**config.mk**
```make
export PLATFORM = asap7
export DESIGN_NAME = ysyx_23060236_clint
export DESIGN_NICKNAME = d
export VERILOG_FILES = /design/src/rtl/ysyx_23060236_clint_pkg.sv /design/src/rtl/ysyx_23060236_clint_mtime.sv /design/src/rtl/ysyx_23060236_clint.sv
export SDC_FILE = /design/constraint.sdc
export NUM_CORES = 1
export LEC_CHECK = 0
export BUFFER_PORTS_ARGS = -buffer_cell BUFx3_ASAP7_75t_R
export CAP_MARGIN = 20
export CORE_ASPECT_RATIO = 1.4
export CORE_MARGIN = 2.5
export CORE_UTILIZATION = 55
export CORNER = TC
export CTS_CLUSTER_DIAMETER = 25
export DETAILED_ROUTE_END_ITERATION = 10
export GPL_TIMING_DRIVEN = 0
export PLACE_DENSITY = 0.85
export SLEW_MARGIN = 20
export SYNTH_ARGS = -nofsm -noshare
export SYNTH_HDL_FRONTEND = slang
export SYNTH_SLANG_ARGS = --single-unit
```
**constraint.sdc**
```tcl
# times in ps, capacitances in fF
create_clock -name clock -period 499 [get_ports clock]
set_input_delay 74.85 -clock clock [delete_from_list [all_inputs] [get_ports clock]]
set_output_delay 74.85 -clock clock [all_outputs]
set_load 1 [all_outputs]
```
**src/rtl/ysyx_23060236_clint_pkg.sv**
```systemverilog
// Shared constants for the CLINT: register offsets, AXI responses, FSM states.
// The CLINT_MTIMECMP_EN build adds mtimecmp, a write channel and timer_irq.
package ysyx_23060236_clint_pkg;

  localparam logic [15:0] MTIME_LO    = 16'hBFF8;
  localparam logic [15:0] MTIME_HI    = 16'hBFFC;
  localparam logic [15:0] MTIMECMP_LO = 16'h4000;
  localparam logic [15:0] MTIMECMP_HI = 16'h4004;

  localparam logic [1:0] RESP_OKAY   = 2'b00;
  localparam logic [1:0] RESP_SLVERR = 2'b10;

  typedef enum logic {R_IDLE, R_RESP} rd_state_e;
  typedef enum logic {W_IDLE, W_RESP} wr_state_e;

  // Merge the enabled bytes of data into old.
  function automatic logic [31:0] apply_wstrb(input logic [31:0] old,
                                              input logic [31:0] data,
                                              input logic [3:0]  strb);
    logic [31:0] res;
    res = old;
    for (int i = 0; i < 4; i++) begin
      if (strb[i]) res[i*8 +: 8] = data[i*8 +: 8];
    end
    return res;
  endfunction

endpackage

```
**src/rtl/ysyx_23060236_clint_mtime.sv**
```systemverilog
// Free-running 64-bit mtime counter, advanced once every MTIME_DIV clocks.
module ysyx_23060236_clint_mtime #(
  parameter int MTIME_DIV = 1
) (
  input  logic        clock,
  input  logic        reset,
  output logic [63:0] mtime
);

  localparam int PW = (MTIME_DIV > 1) ? $clog2(MTIME_DIV) : 1;

  logic [PW-1:0] presc;
  logic [63:0]   mtime_q;
  logic          terminal;

  assign terminal = (presc == PW'(MTIME_DIV - 1));
  assign mtime    = mtime_q;

  // NOTE: sequential state uses non-blocking assignments so every register
  // samples the pre-edge values of the others, independent of statement order.
  always_ff @(posedge clock or negedge reset) begin
    if (!reset) begin
      presc   <= '0;
      mtime_q <= '0;
    end else if (terminal) begin
      presc   <= '0;
      mtime_q <= mtime_q + 64'd1;
    end else begin
      presc   <= presc + PW'(1);
    end
  end

endmodule

```
**src/rtl/ysyx_23060236_clint.sv**
```systemverilog
// AXI4-Lite CLINT responder serving mtime; with CLINT_MTIMECMP_EN defined it also
// accepts writes to mtimecmp and drives timer_irq.
module ysyx_23060236_clint
  import ysyx_23060236_clint_pkg::*;
#(
  parameter logic [31:0] ADDR_BASE = 32'h0200_0000,
  parameter int          MTIME_DIV = 1
) (
  input  logic        clock,
  input  logic        reset,
  input  logic [31:0] clint_araddr,
  input  logic        clint_arvalid,
  output logic        clint_arready,
  output logic [31:0] clint_rdata,
  output logic [1:0]  clint_rresp,
  output logic        clint_rvalid,
  input  logic        clint_rready
`ifdef CLINT_MTIMECMP_EN
  ,
  input  logic [31:0] clint_awaddr,
  input  logic        clint_awvalid,
  output logic        clint_awready,
  input  logic [31:0] clint_wdata,
  input  logic [3:0]  clint_wstrb,
  input  logic        clint_wvalid,
  output logic        clint_wready,
  output logic [1:0]  clint_bresp,
  output logic        clint_bvalid,
  input  logic        clint_bready,
  output logic        timer_irq
`endif
);

  logic [63:0] mtime;

  ysyx_23060236_clint_mtime #(.MTIME_DIV(MTIME_DIV)) u_mtime (
    .clock (clock),
    .reset (reset),
    .mtime (mtime)
  );

`ifdef CLINT_MTIMECMP_EN
  logic [63:0] mtimecmp;
`endif

  // Read decode. The upper offset bits must be zero to hit the window.
  logic [31:0] rd_off;
  logic [31:0] rd_data_next;
  logic [1:0]  rd_resp_next;

  assign rd_off = clint_araddr - ADDR_BASE;

  // NOTE: every always_comb output gets a default first, so no path leaves it
  // unassigned and no latch is inferred.
  always_comb begin
    rd_data_next = '0;
    rd_resp_next = RESP_SLVERR;
    if (rd_off[31:16] == 16'h0) begin
      case (rd_off[15:0])
        MTIME_LO:    begin rd_data_next = mtime[31:0];     rd_resp_next = RESP_OKAY; end
        MTIME_HI:    begin rd_data_next = mtime[63:32];    rd_resp_next = RESP_OKAY; end
`ifdef CLINT_MTIMECMP_EN
        MTIMECMP_LO: begin rd_data_next = mtimecmp[31:0];  rd_resp_next = RESP_OKAY; end
        MTIMECMP_HI: begin rd_data_next = mtimecmp[63:32]; rd_resp_next = RESP_OKAY; end
`endif
        default:     begin rd_data_next = '0;              rd_resp_next = RESP_SLVERR; end
      endcase
    end
  end

  rd_state_e rd_state;

  always_ff @(posedge clock or negedge reset) begin
    if (!reset) begin
      rd_state      <= R_IDLE;
      clint_arready <= 1'b1;
      clint_rvalid  <= 1'b0;
      clint_rdata   <= '0;
      clint_rresp   <= RESP_OKAY;
    end else begin
      case (rd_state)
        R_IDLE: if (clint_arvalid && clint_arready) begin
          clint_rdata   <= rd_data_next;
          clint_rresp   <= rd_resp_next;
          clint_arready <= 1'b0;
          clint_rvalid  <= 1'b1;
          rd_state      <= R_RESP;
        end
        R_RESP: if (clint_rready) begin
          clint_rvalid  <= 1'b0;
          clint_arready <= 1'b1;
          rd_state      <= R_IDLE;
        end
      endcase
    end
  end

`ifdef CLINT_MTIMECMP_EN
  // AW and W are captured independently; the write commits when both are held.
  wr_state_e   wr_state;
  logic        aw_got, w_got;
  logic [31:0] aw_off_q, wdata_q;
  logic [3:0]  wstrb_q;
  logic        aw_hs, w_hs;
  logic [31:0] aw_off_now, aw_off_eff, wdata_eff;
  logic [3:0]  wstrb_eff;

  assign aw_hs      = clint_awvalid && clint_awready;
  assign w_hs       = clint_wvalid && clint_wready;
  assign aw_off_now = clint_awaddr - ADDR_BASE;
  assign aw_off_eff = aw_got ? aw_off_q : aw_off_now;
  assign wdata_eff  = w_got ? wdata_q : clint_wdata;
  assign wstrb_eff  = w_got ? wstrb_q : clint_wstrb;

  // NOTE: mtimecmp resets to all-ones so no interrupt fires before software
  // programs it; the capture registers reset too, keeping the block X-free.
  always_ff @(posedge clock or negedge reset) begin
    if (!reset) begin
      wr_state      <= W_IDLE;
      clint_awready <= 1'b1;
      clint_wready  <= 1'b1;
      clint_bvalid  <= 1'b0;
      clint_bresp   <= RESP_OKAY;
      aw_got        <= 1'b0;
      w_got         <= 1'b0;
      aw_off_q      <= '0;
      wdata_q       <= '0;
      wstrb_q       <= '0;
      mtimecmp      <= '1;
    end else begin
      case (wr_state)
        W_IDLE: begin
          if (aw_hs) begin
            aw_got        <= 1'b1;
            aw_off_q      <= aw_off_now;
            clint_awready <= 1'b0;
          end
          if (w_hs) begin
            w_got        <= 1'b1;
            wdata_q      <= clint_wdata;
            wstrb_q      <= clint_wstrb;
            clint_wready <= 1'b0;
          end
          if ((aw_got || aw_hs) && (w_got || w_hs)) begin
            aw_got        <= 1'b0;
            w_got         <= 1'b0;
            clint_awready <= 1'b0;
            clint_wready  <= 1'b0;
            clint_bvalid  <= 1'b1;
            wr_state      <= W_RESP;
            if (aw_off_eff == {16'h0, MTIMECMP_LO}) begin
              mtimecmp[31:0] <= apply_wstrb(mtimecmp[31:0], wdata_eff, wstrb_eff);
              clint_bresp    <= RESP_OKAY;
            end else if (aw_off_eff == {16'h0, MTIMECMP_HI}) begin
              mtimecmp[63:32] <= apply_wstrb(mtimecmp[63:32], wdata_eff, wstrb_eff);
              clint_bresp     <= RESP_OKAY;
            end else begin
              clint_bresp <= RESP_SLVERR;
            end
          end
        end
        W_RESP: if (clint_bready) begin
          clint_bvalid  <= 1'b0;
          clint_awready <= 1'b1;
          clint_wready  <= 1'b1;
          wr_state      <= W_IDLE;
        end
      endcase
    end
  end

  always_ff @(posedge clock or negedge reset) begin
    if (!reset) timer_irq <= 1'b0;
    else        timer_irq <= (mtime >= mtimecmp);
  end
`endif

endmodule

```
**asap7_excerpts/config.mk**
```make
# Excerpt of asap7/config.mk
# A value set with ?= is a default, which the design's own settings replace.
export DONT_USE_CELLS          = *x1p*_ASAP7* *xp*_ASAP7*
export DONT_USE_CELLS          += SDF* ICG*
export MIN_ROUTING_LAYER       ?= M2
export MIN_CLK_ROUTING_LAYER   ?= M4
export MAX_ROUTING_LAYER       ?= M7
```
**asap7_excerpts/tech.lef**
```lef
# Excerpt of asap7/lef/asap7_tech_1x_201209.lef
LAYER M2
  TYPE ROUTING ;
  DIRECTION HORIZONTAL ;
  WIDTH 0.018 ;
  PITCH 0.045 0.036 ;
END M2
LAYER M3
  TYPE ROUTING ;
  DIRECTION VERTICAL ;
  PITCH 0.036 ;
  WIDTH 0.018 ;
END M3
LAYER M4
  TYPE ROUTING ;
  DIRECTION HORIZONTAL ;
  PITCH 0.048 ;
  WIDTH 0.024 ;
END M4
LAYER M5
  TYPE ROUTING ;
  DIRECTION VERTICAL ;
  PITCH 0.048 ;
  WIDTH 0.024 ;
END M5
LAYER M6
  TYPE ROUTING ;
  DIRECTION HORIZONTAL ;
  PITCH 0.064 ;
  WIDTH 0.032 ;
END M6
LAYER M7
  TYPE ROUTING ;
  DIRECTION VERTICAL ;
  PITCH 0.064 ;
  WIDTH 0.032 ;
  TYPE ROUTING ;
  DIRECTION VERTICAL ;
END M7
# Excerpt of asap7/lef/asap7sc7p5t_28_R_1x_220121a.lef
SITE asap7sc7p5t
  CLASS CORE ;
  SIZE 0.054 BY 0.270 ;
END asap7sc7p5t
```
**asap7_excerpts/setRC.tcl**
```tcl
# Excerpt of asap7/setRC.tcl
# Resistance in kohm and capacitance in fF, per um of wire. Final timing uses extracted values instead.
set_layer_rc -layer M2 -resistance 4.62311E-02 -capacitance 1.84542E-01
set_layer_rc -layer M3 -resistance 3.63251E-02 -capacitance 1.53955E-01
set_layer_rc -layer M4 -resistance 2.03083E-02 -capacitance 1.89434E-01
set_layer_rc -layer M5 -resistance 1.93005E-02 -capacitance 1.71593E-01
set_layer_rc -layer M6 -resistance 1.18619E-02 -capacitance 1.76146E-01
set_layer_rc -layer M7 -resistance 1.25311E-02 -capacitance 1.47030E-01
set_wire_rc -signal -resistance 3.23151E-02 -capacitance 1.73323E-01
set_wire_rc -clock -resistance 5.13971E-02 -capacitance 1.44549E-01
```
**asap7_excerpts/cells.lib**
```liberty
/* An excerpt, not the whole library; the values are those that the flow read. It holds, for a
   selection of cell families, the type with the most instances after synthesis of run 1. It also
   covers part of the worst setup path after layout of run 1. Some of that path's arcs have their
   delay table, with only the index points near the path's slews and loads. Units and nominal
   conditions, the same in each file, are given once. Other cells, attributes and tables are
   omitted. */
/* asap7/lib/NLDM/asap7sc7p5t_AO_RVT_TT_nldm_211120.lib.gz */
library (asap7sc7p5t_AO_RVT_TT_nldm_211120) {
  delay_model : table_lookup;
  capacitive_load_unit (1,ff);
  leakage_power_unit : "1pW";
  time_unit : "1ps";
  voltage_unit : "1V";
  input_threshold_pct_fall : 50;
  input_threshold_pct_rise : 50;
  nom_temperature : 25;
  nom_voltage : 0.7;
  output_threshold_pct_fall : 50;
  output_threshold_pct_rise : 50;
  slew_lower_threshold_pct_fall : 10;
  slew_lower_threshold_pct_rise : 10;
  slew_upper_threshold_pct_fall : 90;
  slew_upper_threshold_pct_rise : 90;
  operating_conditions (PVT_0P7V_25C) {
    process : 1;
    temperature : 25;
    voltage : 0.7;
  }
  lu_table_template (delay_template_7x7_x1) {
    variable_1 : input_net_transition;
    variable_2 : total_output_net_capacitance;
  }
  cell (AO21x1_ASAP7_75t_R) {
    area : 0.08748;
    leakage_power () {
      value : 121.333;
    }
    pin (Y) {
      direction : output;
      function : "(A1 * A2) + (B)";
    }
    pin (A1) {
      direction : input;
      capacitance : 0.556025;
    }
    pin (A2) {
      direction : input;
      capacitance : 0.57002;
    }
    pin (B) {
      direction : input;
      capacitance : 0.570737;
    }
  }
  cell (AOI21x1_ASAP7_75t_R) {
    area : 0.11664;
    pin (Y) {
      direction : output;
      function : "(!A1 * !B) + (!A2 * !B)";
      timing () {
        related_pin : "A2";
        timing_sense : negative_unate;
        timing_type : combinational;
        cell_rise (delay_template_7x7_x1) {
          index_1 ("20, 40, 80");
          index_2 ("0.36, 0.72, 1.44");
          values ( \
            "12.4691, 14.1163, 17.1697", \
            "15.6743, 17.6764, 21.3561", \
            "20.0445, 22.7222, 27.3163" \
          );
        }
      }
    }
    pin (A1) {
      direction : input;
      capacitance : 1.11252;
    }
    pin (A2) {
      direction : input;
      capacitance : 0.963289;
    }
    pin (B) {
      direction : input;
      capacitance : 1.13437;
    }
  }
}
/* asap7/lib/NLDM/asap7sc7p5t_INVBUF_RVT_TT_nldm_220122.lib.gz */
library (asap7sc7p5t_INVBUF_RVT_TT_nldm_211120) {
  lu_table_template (delay_template_7x7_x1) {
    variable_1 : input_net_transition;
    variable_2 : total_output_net_capacitance;
  }
  cell (BUFx6f_ASAP7_75t_R) {
    area : 0.1458;
    pin (Y) {
      direction : output;
      function : "A";
      timing () {
        related_pin : "A";
        timing_sense : positive_unate;
        timing_type : combinational;
        cell_fall (delay_template_7x7_x1) {
          index_1 ("10, 20");
          index_2 ("2.88, 5.76, 11.52");
          values ( \
            "17.6858, 19.9362, 23.7036", \
            "21.2604, 23.4789, 27.2467" \
          );
        }
      }
    }
    pin (A) {
      direction : input;
      capacitance : 1.20287;
    }
  }
  cell (INVx1_ASAP7_75t_R) {
    area : 0.04374;
    leakage_power () {
      value : 51.1588;
    }
    pin (Y) {
      direction : output;
      function : "!A";
    }
    pin (A) {
      direction : input;
      capacitance : 0.619928;
    }
  }
}
/* asap7/lib/NLDM/asap7sc7p5t_SEQ_RVT_TT_nldm_220123.lib */
library (asap7sc7p5t_SEQ_RVT_TT_nldm_220123) {
  lu_table_template (delay_template_7x7) {
    variable_1 : input_net_transition;
    variable_2 : total_output_net_capacitance;
  }
  cell (DFFASRHQNx1_ASAP7_75t_R) {
    area : 0.37908;
    leakage_power () {
      value : 288.555;
    }
    pin (QN) {
      direction : output;
      function : "IQN";
      timing () {
        related_pin : "CLK";
        timing_sense : non_unate;
        timing_type : rising_edge;
        cell_fall (delay_template_7x7) {
          index_1 ("10, 20, 40, 80");
          index_2 ("1.44, 2.88, 5.76, 11.52");
          values ( \
            "59.8579, 68.9454, 82.3745, 103.994", \
            "63.2169, 72.3062, 85.7377, 107.359", \
            "68.8819, 77.9739, 91.4094, 113.046", \
            "77.1001, 86.1947, 99.6339, 121.274" \
          );
        }
      }
    }
    pin (CLK) {
      direction : input;
      capacitance : 0.462899;
    }
    pin (D) {
      direction : input;
      capacitance : 0.561679;
    }
    pin (RESETN) {
      direction : input;
      capacitance : 0.73979;
    }
    pin (SETN) {
      direction : input;
      capacitance : 1.07945;
    }
    ff (IQN,IQNN) {
      clear : "!SETN";
      clocked_on : "CLK";
      next_state : "!D";
      preset : "!RESETN";
    }
  }
}
/* asap7/lib/NLDM/asap7sc7p5t_SIMPLE_RVT_TT_nldm_211120.lib.gz */
library (asap7sc7p5t_SIMPLE_RVT_TT_nldm_211120) {
  lu_table_template (delay_template_7x7_x1) {
    variable_1 : input_net_transition;
    variable_2 : total_output_net_capacitance;
  }
  cell (NOR2x1_ASAP7_75t_R) {
    area : 0.08748;
    leakage_power () {
      value : 82.0628;
    }
    pin (Y) {
      direction : output;
      function : "(!A * !B)";
    }
    pin (A) {
      direction : input;
      capacitance : 1.00136;
    }
    pin (B) {
      direction : input;
      capacitance : 1.01718;
    }
  }
  cell (OR3x1_ASAP7_75t_R) {
    area : 0.08748;
    pin (Y) {
      direction : output;
      function : "(A) + (B) + (C)";
      timing () {
        related_pin : "A";
        timing_sense : positive_unate;
        timing_type : combinational;
        cell_fall (delay_template_7x7_x1) {
          index_1 ("10, 20");
          index_2 ("0.72, 1.44");
          values ( \
            "26.7856, 30.3813", \
            "29.6559, 33.2429" \
          );
        }
      }
    }
    pin (A) {
      direction : input;
      capacitance : 0.591509;
    }
    pin (B) {
      direction : input;
      capacitance : 0.553062;
    }
    pin (C) {
      direction : input;
      capacitance : 0.553348;
    }
  }
  cell (OR4x1_ASAP7_75t_R) {
    area : 0.10206;
    leakage_power () {
      value : 88.8269;
    }
    pin (Y) {
      direction : output;
      function : "(A) + (B) + (C) + (D)";
      timing () {
        related_pin : "C";
        timing_sense : positive_unate;
        timing_type : combinational;
        cell_fall (delay_template_7x7_x1) {
          index_1 ("20, 40, 80");
          index_2 ("1.44, 2.88");
          values ( \
            "43.1296, 49.7185", \
            "46.9748, 53.553", \
            "53.1594, 59.9944" \
          );
        }
      }
    }
    pin (A) {
      direction : input;
      capacitance : 0.596175;
    }
    pin (B) {
      direction : input;
      capacitance : 0.551855;
    }
    pin (C) {
      direction : input;
      capacitance : 0.547777;
    }
    pin (D) {
      direction : input;
      capacitance : 0.567232;
    }
  }
}
```
* Cells and area after synthesis of run 1, for the excerpt's cell types *
instances and area
  library cell                   count  area of all instances (um^2)
  DFFASRHQNx1                    100    37.908
  INVx1                          79     3.455
  NOR2x1                         41     3.587
  AO21x1                         35     3.062
  OR4x1                          34     3.470
  OR3x1                          27     2.362
  AOI21x1                        11     1.283
  BUFx6f                         2      0.292
  types not in the excerpt (19)  154    18.035
  total                          483    73.454

* Slew, load and delay along the final worst setup path of run 1 *
Extracted parasitics: loads include the wires, and delays are computed at the effective capacitance, not at the whole load.

start of the path
  path type = reg2reg
  launch clock arrival = 66.0 ps

arcs
  library cell  timing arc  transitions   wire delay to the input (ps)  slew at the input (ps)  load capacitance (fF)  cell delay (ps)
  DFFASRHQNx1   CLK -> QN   rise -> fall  0.0                           29.3                    5.54                   87.1
  OR4x1         D -> Y      fall -> fall  0.4                           56.8                    1.29                   48.2
  BUFx6f        A -> Y      fall -> fall  0.1                           18.6                    7.56                   23.7
  OR3x1         A -> Y      fall -> fall  1.3                           14.7                    1.31                   31.0
  BUFx6f        A -> Y      fall -> fall  0.1                           16.2                    8.36                   23.2
  OR3x2         B -> Y      fall -> fall  0.4                           15.5                    5.03                   45.4
  OR4x1         B -> Y      fall -> fall  0.8                           28.5                    4.61                   56.3
  OR4x1         C -> Y      fall -> fall  0.5                           42.9                    1.71                   48.6
  AOI21x1       A2 -> Y     fall -> rise  0.2                           21.7                    0.64                   14.0

at the end point
  arrival time = 447.4 ps
  required time = 547.1 ps
  slack = 99.7 ps

==> summary.md, run 1 <==
| Metric | Value |
|---|---|
| Crit path time final | 399 ps |
| Syn-to-layout area delta | 21.4% |
| FMAX | 2.50 GHz |
| Clock latency on the worst-skew pair | 68 ps |
| TritonCTS Buffers | 9 |
| Area share of the largest cell type after synthesis | 0.516 |
| Setup violators final | 0 |
| Critical Path End Type | flop |
| Max Slew Vio Count | 0 |
| Ports | between 70 and 80 |
| Worst-margin pin slew | roughly 68 ps |
| Row count | 49 |
| CTS tree | done |
| ANT nets after route | 0 |
| R2R Setup Slk | 100 ps |
| Peak VDD IR | 2070 µV |
| Clk pwr share | 0.442 |
| Final WL | 1540 µm |
| Yosys reg bits | 100 |
| Total GRT Usage | 0.0663 |
| Largest cells by area after synthesis | DFFASRHQNx1 (52%), AO22x1 (5.7%), NOR2x1 (4.9%) |
| CTS clock-pin slew for the worst setup and hold paths | 29 ps |
| Crit Path Class | flop to flop |
| CTS root buf | BUFx4 |
| M4 wire len | approximately 120 µm |
| CP Launch Type | flop |
| Register area share after synthesis | 0.516 |
| Sw power | 0.0000979 W |
| Outcome | complete, no violations |
| Adder-cell area share of the yosys netlist | 0 |
| Relative slew slack | 0.786 |
| Critical path peak fanout | 9 |
| Post-CTS sizing | 0 |
| Ratio of final minimum period to clock period | 0.800 |
| Compound-gate portion of the synthesized area | 0.157 |
| Power density cells | 3240 nW/µm² |
| CTS sink cnt | 100 |
| Hold Crit Class | input port to asynchronous set/reset pin |
| Power share of the sequential group | 0.459 |
| Xor/xnor share of the synthesized area | 0.0659 |
| Area taken by flip-flops and latches | 37.9 µm² |
| Starting DRT DRC Count | 143 |
| Via density | 6.73 |
| # fillers | 618 |
| Finished Layout Cells | 767 |
| Sw frac | 0.339 |
| Avg Cell Area, Syn | 0.152 µm² |
| Simple-gate share of the synthesized area | 0.194 |
| Global route overflow | 0 |
| Global-route wire length before repair | 2370 µm |
| GPL Wtd Cong | 0.591 |
| Drt drc | 0 |
| M3 routed wirelength | 860 µm |
| Synth area leader | DFFASRHQNx1 |
| Layout Skew | between 6 and 7 ps |
| Critical Path RT | ~550 ps |
| RSZ-0062 raised after global routing | no |
| DR vias | 5162 |
| Cell leakage power | 67.1 nW |
| Cell count after synthesis | 483 |
| Main combinational cell family by area after synthesis | simple AND/OR/NAND/NOR gates |
| FFs w/ async S/R, synth | 1.00 |
| Placed Cells | approximately 750 |
| Core Box Area | 129 µm² |
| Top_reg_cell synth | DFFASRHQNx1 |
| P_int | approximately 0.00019 W |
| Avg WL per Cell | 2.01 µm |
| Hold Fails Final Rpt | 0 |
| Most frequent cells in the layout | DFFASRHQNx1 (100), TIEHIx1 (100), INVx1 (79) |
| Yosys warnings | 1 |
| H-Tree Depth | 3 |
| First drt pass iteration count | 4 |
| Initial core utilization | 0.571 |
| Die width | between 10 and 15 µm |
| Cell variety after synth | 27 |
| Total negative slack | 0 ps |
| Die area | 276 µm² |
| Mapped Area | between 70 and 80 µm² |
| Final worst slack | 99.7 ps |
| Vias in the first global route | 4784 |
| Post-CTS setup buffer count | 0 |
| Hpwl dp | 1240 µm |
| Worst EP arrival | 447 ps |
| Post-layout net count | 700 |
| Diodes inserted | 0 |
| Comb pwr share | 0.099 |
| Die Ht | 18.7 µm |
| Post-cts hold buffer count | 0 |
| Share of cells above drive strength 1 | 0.254 |
| MaxCap Viol Count | 0 |
| M2 WL | 445 µm |
| Multi-input logic area | between 30 and 40 µm² |
| CTS max path bufs | 2 |
| Largest net degree at the start of global routing | 101 |
| DP Worst Slack | around 100 ps |
| Port Buffers | 69 |
| Worst r2r path cells | 8 |
==> per-layer routing <==
| layer | GRT usage | up-vias | part of all wire |
|---|---|---|---|
| M7 | 0 | - | 0 |
| M2 | 0.127 | 2834 | 0.29 |
| M3 | 0.150 | 347 | 0.56 |
| M1 | - | 1880 | - |
| M6 | 0 | 0 | 0 |
| M4 | 0.00799 | 101 | 0.075 |
| M5 | 0.0337 | 0 | 0.078 |
==> logic make-up after synthesis <==
group,count (synthesis)
simple gates,150
compound gates,105
xor+xnor,30
buf+inv,96
flops,100
other cells,2
==> sequential cells by signal, summed over array words and instances, names as in the netlist <==
register	flops
clint_rdata	32
rd_state	1
u_mtime.mtime	64
clint_arready	1
clint_rvalid	1
clint_rresp	1
==> final cells by class <==
cell class | instances | area share
Clock inverter | 5 | 0.00474
Clock buffer | 11 | 0.0134
Multi-Input combinational cell | 285 | 0.343
Sequential cell | 100 | 0.425
Tap cell | 98 | 0.0320
Tie cell | 101 | 0.0495
Inverter | 79 | 0.0387
Timing Repair Buffer | 71 | 0.0777
Buffer | 17 | 0.0155
==> synth_stat cells (2+ instances only) <==
cell type      n
AO22x1        32
BUFx2         15
AOI21x1       11
OA21x2        11
BUFx6f         2
NOR3x1         3
OR4x1         34
XNOR2x1        2
DFFASRHQNx1  100
AND2x2        14
OAI21x1       15
NAND2x1        4
AO21x1        35
NOR2x1        41
OR5x1          6
OR2x2         12
OR3x1         27
NAND3x1        2
XNOR2x2       14
XOR2x2        14
INVx1         79
AND4x1         5
==> worst paths after layout <==
check                                      start                end
worst max-delay path            u_mtime.mtime[0]  u_mtime.mtime[55]
worst min-delay path                       reset     clint_rdata[4]
worst max register to register  u_mtime.mtime[0]  u_mtime.mtime[55]
worst min register to register          rd_state           rd_state
max in group asynchronous                  reset  u_mtime.mtime[40]
min in group clock                  clint_rready           rd_state
==> power by group through the flow <==
stage / combinational [W] / sequential (W) / clock (W)
6_report: 0.0000286 / 0.000133 / 0.000128
3_5_place_dp: 0.0000261 / 0.000138 / 0
3_3_place_gp: 0.0000258 / 0.000138 / 0
4_1_cts: 0.0000261 / 0.000133 / 0.000128
5_1_grt: 0.0000302 / 0.000133 / 0.000135
2_1_floorplan: 0.0000124 / 0.000137 / 0
==> worst max-delay path: stages (launching register included) <==
cell and delay [ps]:
DFFASRHQNx1 87, OR4x1 48, BUFx6f 24, OR3x1 31
BUFx6f 23, OR3x2 45, OR4x1 56, OR4x1 49
AOI21x1 14
==> stage by stage <==
step           utilization  area (µm²)  hold slack, ps  total power (W)
2_1_floorplan            -        77.8            48.2         0.000150
3_3_place_gp         0.674        86.7            56.6         0.000163
3_5_place_dp         0.674        86.7            58.5         0.000164
4_1_cts              0.687        88.3            16.0         0.000287
5_1_grt              0.694        89.2           0.264         0.000298
6_report             0.694        89.2            4.75         0.000289
(Power assumes the default switching activity.)
==> inputs of run 2 (changes only) <==
- ABC_AREA: unset -> 1
- PLACE_DENSITY: 0.85 -> 0.83
- clock period: 499 -> 400 ps (I/O delays scaled with it)
==> summary.md, run 2 <==
| Metric | Value |
|---|---|
| Critical Path Source | u_mtime.mtime[0] (unchanged) |
| MaxCap Viol Count | 0 (unchanged) |
| Most instantiated library cell after synthesis | NOR2x1 (was DFFASRHQNx1) |
| Die area | 349 µm² (was 276 µm²) |
| Peak VDD IR | 1870 µV (was 2070 µV) |
| Share of cells above drive strength 1 | 0.232 (was 0.254) |
| GPL Wtd Cong | 0.581 (was 0.591) |
| Adder-cell area share of the yosys netlist | 0 (unchanged) |
| Outcome | complete, no violations (unchanged) |
| CTS max path bufs | 2 (unchanged) |
| Hpwl dp | 1650 µm (was 1240 µm) |
| Max reg flops | 64 (unchanged) |
| Mapped Area | 102 µm² (was 73.5 µm²) |
| Synth area leader | DFFASRHQNx1 (unchanged) |
| Crit path cell chain | NOR2x2, NAND2x2, NOR2x2, NAND3x2, NOR2x2, AND2x4, NOR2x2 (was OR4x1, BUFx6f, OR3x1, BUFx6f, OR3x2, OR4x1, OR4x1, AOI21x1) |
| Setup violators final | 0 (unchanged) |
| DR vias | 6377 (was 5162) |
| Total negative slack | 0 ps (unchanged) |
| Core Box Area | 179 µm² (was 129 µm²) |
| ANT nets after route | 0 (unchanged) |
| RSZ-0062 raised after global routing | no (unchanged) |
| Final Instance Area | 119 µm² (was 89.2 µm²) |
| # fillers | 902 (was 618) |
| Cell area after placement | 116 µm² (was 86.7 µm²) |
| Syn-to-layout area delta | 16.7% (was 21.4%) |
| Largest cells by area after synthesis | DFFASRHQNx1 (37%), NOR2x1 (13%), NOR3x1 (11%) (was DFFASRHQNx1 (52%), AO22x1 (5.7%), NOR2x1 (4.9%)) |
| Synth top cells by count | NOR2x1 (151), NAND2x1 (105), DFFASRHQNx1 (100) (was DFFASRHQNx1 (100), INVx1 (79), NOR2x1 (41)) |
| CTS tree | done (unchanged) |
| Register area share after synthesis | 0.372 (was 0.516) |
| Die width | 16.5 µm (was 14.8 µm) |
| Most common cell after layout, fill and taps aside | NOR2x1 |
| Critical Path End Type | flop (unchanged) |
| Yosys warnings | 1 (unchanged) |
| CTS clock-pin slew for the worst setup and hold paths | 33 ps (was 29 ps) |
| CTS sink cnt | 100 (unchanged) |
| Drt drc | 0 (unchanged) |
| Most frequent cells in the layout | NOR2x1 (151), NAND2x1 (105), DFFASRHQNx1 (100), TIEHIx1 (100), INVx1 (85) (was DFFASRHQNx1 (100), TIEHIx1 (100), INVx1 (79)) |
| Power, Total | 0.000410 W (was 0.000289 W) |
| Largest net degree at the start of global routing | 101 (unchanged) |
| Ratio of final minimum period to clock period | 0.778 (was 0.800) |
| Critical Path RT | 450 ps (was 547 ps) |
| R2R Setup Slk | 89 ps (was 100 ps) |
| Worst EP arrival | 361 ps (was 447 ps) |
| CTS root buf | BUFx4 (unchanged) |
| Clock latency on the worst-skew pair | 68 ps (about the same) |
| Final WL | 1970 µm (was 1540 µm) |
| Most frequent CP cell | NOR2x2 (was OR4x1) |
| RR Startpoint | u_mtime.mtime[0] (unchanged) |
| Cell variety after synth | 31 (was 27) |
| Starting DRT DRC Count | 77 (was 143) |
| Layout Skew | 5.81 ps (was 6.09 ps) |
| Hold Crit Class | input port to asynchronous set/reset pin (unchanged) |
| Die Ht | 21.1 µm (was 18.7 µm) |
| Critical path peak fanout | 7 (was 9) |
| Port Buffers | 69 (unchanged) |
| Cell leakage power | 82.3 nW (was 67.1 nW) |
| Row count | 58 (was 49) |
| Area share of the largest cell type after synthesis | 0.372 (was 0.516) |
| Avg WL per Cell | 1.90 µm (was 2.01 µm) |
| Power density cells | 3450 nW/µm² (was 3240 nW/µm²) |
| Global route overflow | 0 (unchanged) |
| Simple-gate share of the synthesized area | 0.436 (was 0.194) |
| Hold WS | 9.19 ps (was 4.75 ps) |
| Total GRT Usage | 0.0688 (was 0.0663) |
| Relative slew slack | 0.702 (was 0.786) |
| Crit Path Class | flop to flop (unchanged) |
| Post-CTS setup buffer count | 0 (unchanged) |
| Ports | 72 (unchanged) |
| Hold Fails Final Rpt | 0 (unchanged) |
| Global-route wire length before repair | 3100 µm (was 2370 µm) |
| Diodes inserted | 0 (unchanged) |
| Reg2reg end | u_mtime.mtime[40] (was u_mtime.mtime[55]) |
| Cell count after synthesis | 731 (was 483) |
| FFs w/ async S/R, synth | 1.00 (unchanged) |
| TritonCTS Buffers | 9 (unchanged) |
| M4 wire len | 141 µm (was 116 µm) |
| H-Tree Depth | 3 (unchanged) |
| CP Launch Type | flop (unchanged) |
| Yosys reg bits | 100 (unchanged) |
| First drt pass iteration count | 3 (was 4) |
| Critical Path Max Stage Delay | 85 ps (was 87 ps) |
| Via density | 6.16 (was 6.73) |
| Worst-margin pin slew | 95.5 ps (was 68.4 ps) |
| Worst setup endpoint | u_mtime.mtime[40] (was u_mtime.mtime[55]) |
| Slowest CP cell | DFFASRHQNx1 (unchanged) |
| M2 WL | 702 µm (was 445 µm) |
| Worst r2r path cells | 7 (was 8) |
| Post-layout net count | 950 (was 700) |
| Top_reg_cell synth | DFFASRHQNx1 (unchanged) |
| Compound-gate portion of the synthesized area | 0.0702 (was 0.157) |
| Avg Cell Area, Syn | 0.140 µm² (was 0.152 µm²) |
| FMAX | 3.21 GHz (was 2.50 GHz) |
| Max Slew Vio Count | 0 (unchanged) |
| Vias in the first global route | 6039 (was 4784) |
| M3 routed wirelength | 1050 µm (was 860 µm) |
| Xor/xnor share of the synthesized area | 0.0605 (was 0.0659) |
| Main combinational cell family by area after synthesis | simple AND/OR/NAND/NOR gates (unchanged) |
| Crit path time final | 311 ps (was 399 ps) |
| Initial core utilization | 0.569 (was 0.571) |
==> run 2: critical path: cells and delay by family (launching register included) <==
family | cells | cell delay (ps)
DFF | 1 | 85
and+or+nand+nor | 7 | 199
==> run 2: worst min path at each step <==
stage | end | slack, ps | depth (start not counted)
after floorplan | clint_arready | 33 | 0
after global placement | clint_rvalid | 57 | 1
after detailed placement | clint_rvalid | 58 | 1
after CTS | rd_state | 10 | 3
after global routing | rd_state | 6 | 3
final | u_mtime.mtime[56] | 9 | 2
==> run 2: metal layers <==
layer / GRT usage / vias to the layer above / part of all wire
M7: 0 / - / 0
M6: 0 / 0 / 0
M5: 0.0204 / 2 / 0.038
M4: 0.0112 / 60 / 0.072
M3: 0.154 / 282 / 0.53
M2: 0.145 / 3521 / 0.36
M1: - / 2512 / -
==> run 2: logic make-up (layout without fill, tap and decap cells) <==
kind of cell,count (synthesis),in the layout
XOR/XNOR,38,38
buffers and inverters,113,202
other,2,101
AO/OA/AOI/OAI,62,62
AND/OR/NAND/NOR,416,416
flip-flops,100,100
==> run 2: power breakdown <==
| part | switching (W) | total [W] | internal (W) | leakage, nW |
|---|---|---|---|---|
| logic | 0.0000434 | 0.0000643 | 0.0000209 | 65.8 |
| clock network | 0.000111 | 0.000171 | 0.0000600 | 2.15 |
| registers | 0.00000327 | 0.000175 | 0.000172 | 14.4 |
| total | 0.000158 | 0.000410 | 0.000252 | 82.3 |
==> run 2: area by class of cell <==
cell class / count / area (µm²) / area share
tie cells: 101 / 4.42 / 0.0371
flip-flops and latches: 100 / 37.9 / 0.318
clock buffers: 10 / 1.09 / 0.00918
repair buffers: 73 / 6.95 / 0.0584
well taps: 116 / 3.38 / 0.0284
clock inverters: 6 / 1.31 / 0.0110
plain buffers: 25 / 2.35 / 0.0197
inverters: 88 / 3.89 / 0.0327
multi-input cells: 516 / 57.8 / 0.485
==> run 2: metrics by stage <==
stage / util / setup WS (ps) / cells
3_5_place_dp: 0.646 / 94.4 / 1015
6_report: 0.664 / 88.8 / 1035
2_1_floorplan: - / 129 / 830
4_1_cts: 0.660 / 92.7 / 1032
3_3_place_gp: 0.646 / 94.3 / 1015
5_1_grt: 0.664 / 82.3 / 1035
==> run 2: repair_timing <==
action / in CTS / in global routing
hold buffers: 1 / 1
hold endpoints to repair: 1 / 4
resized for setup: 0 / 0
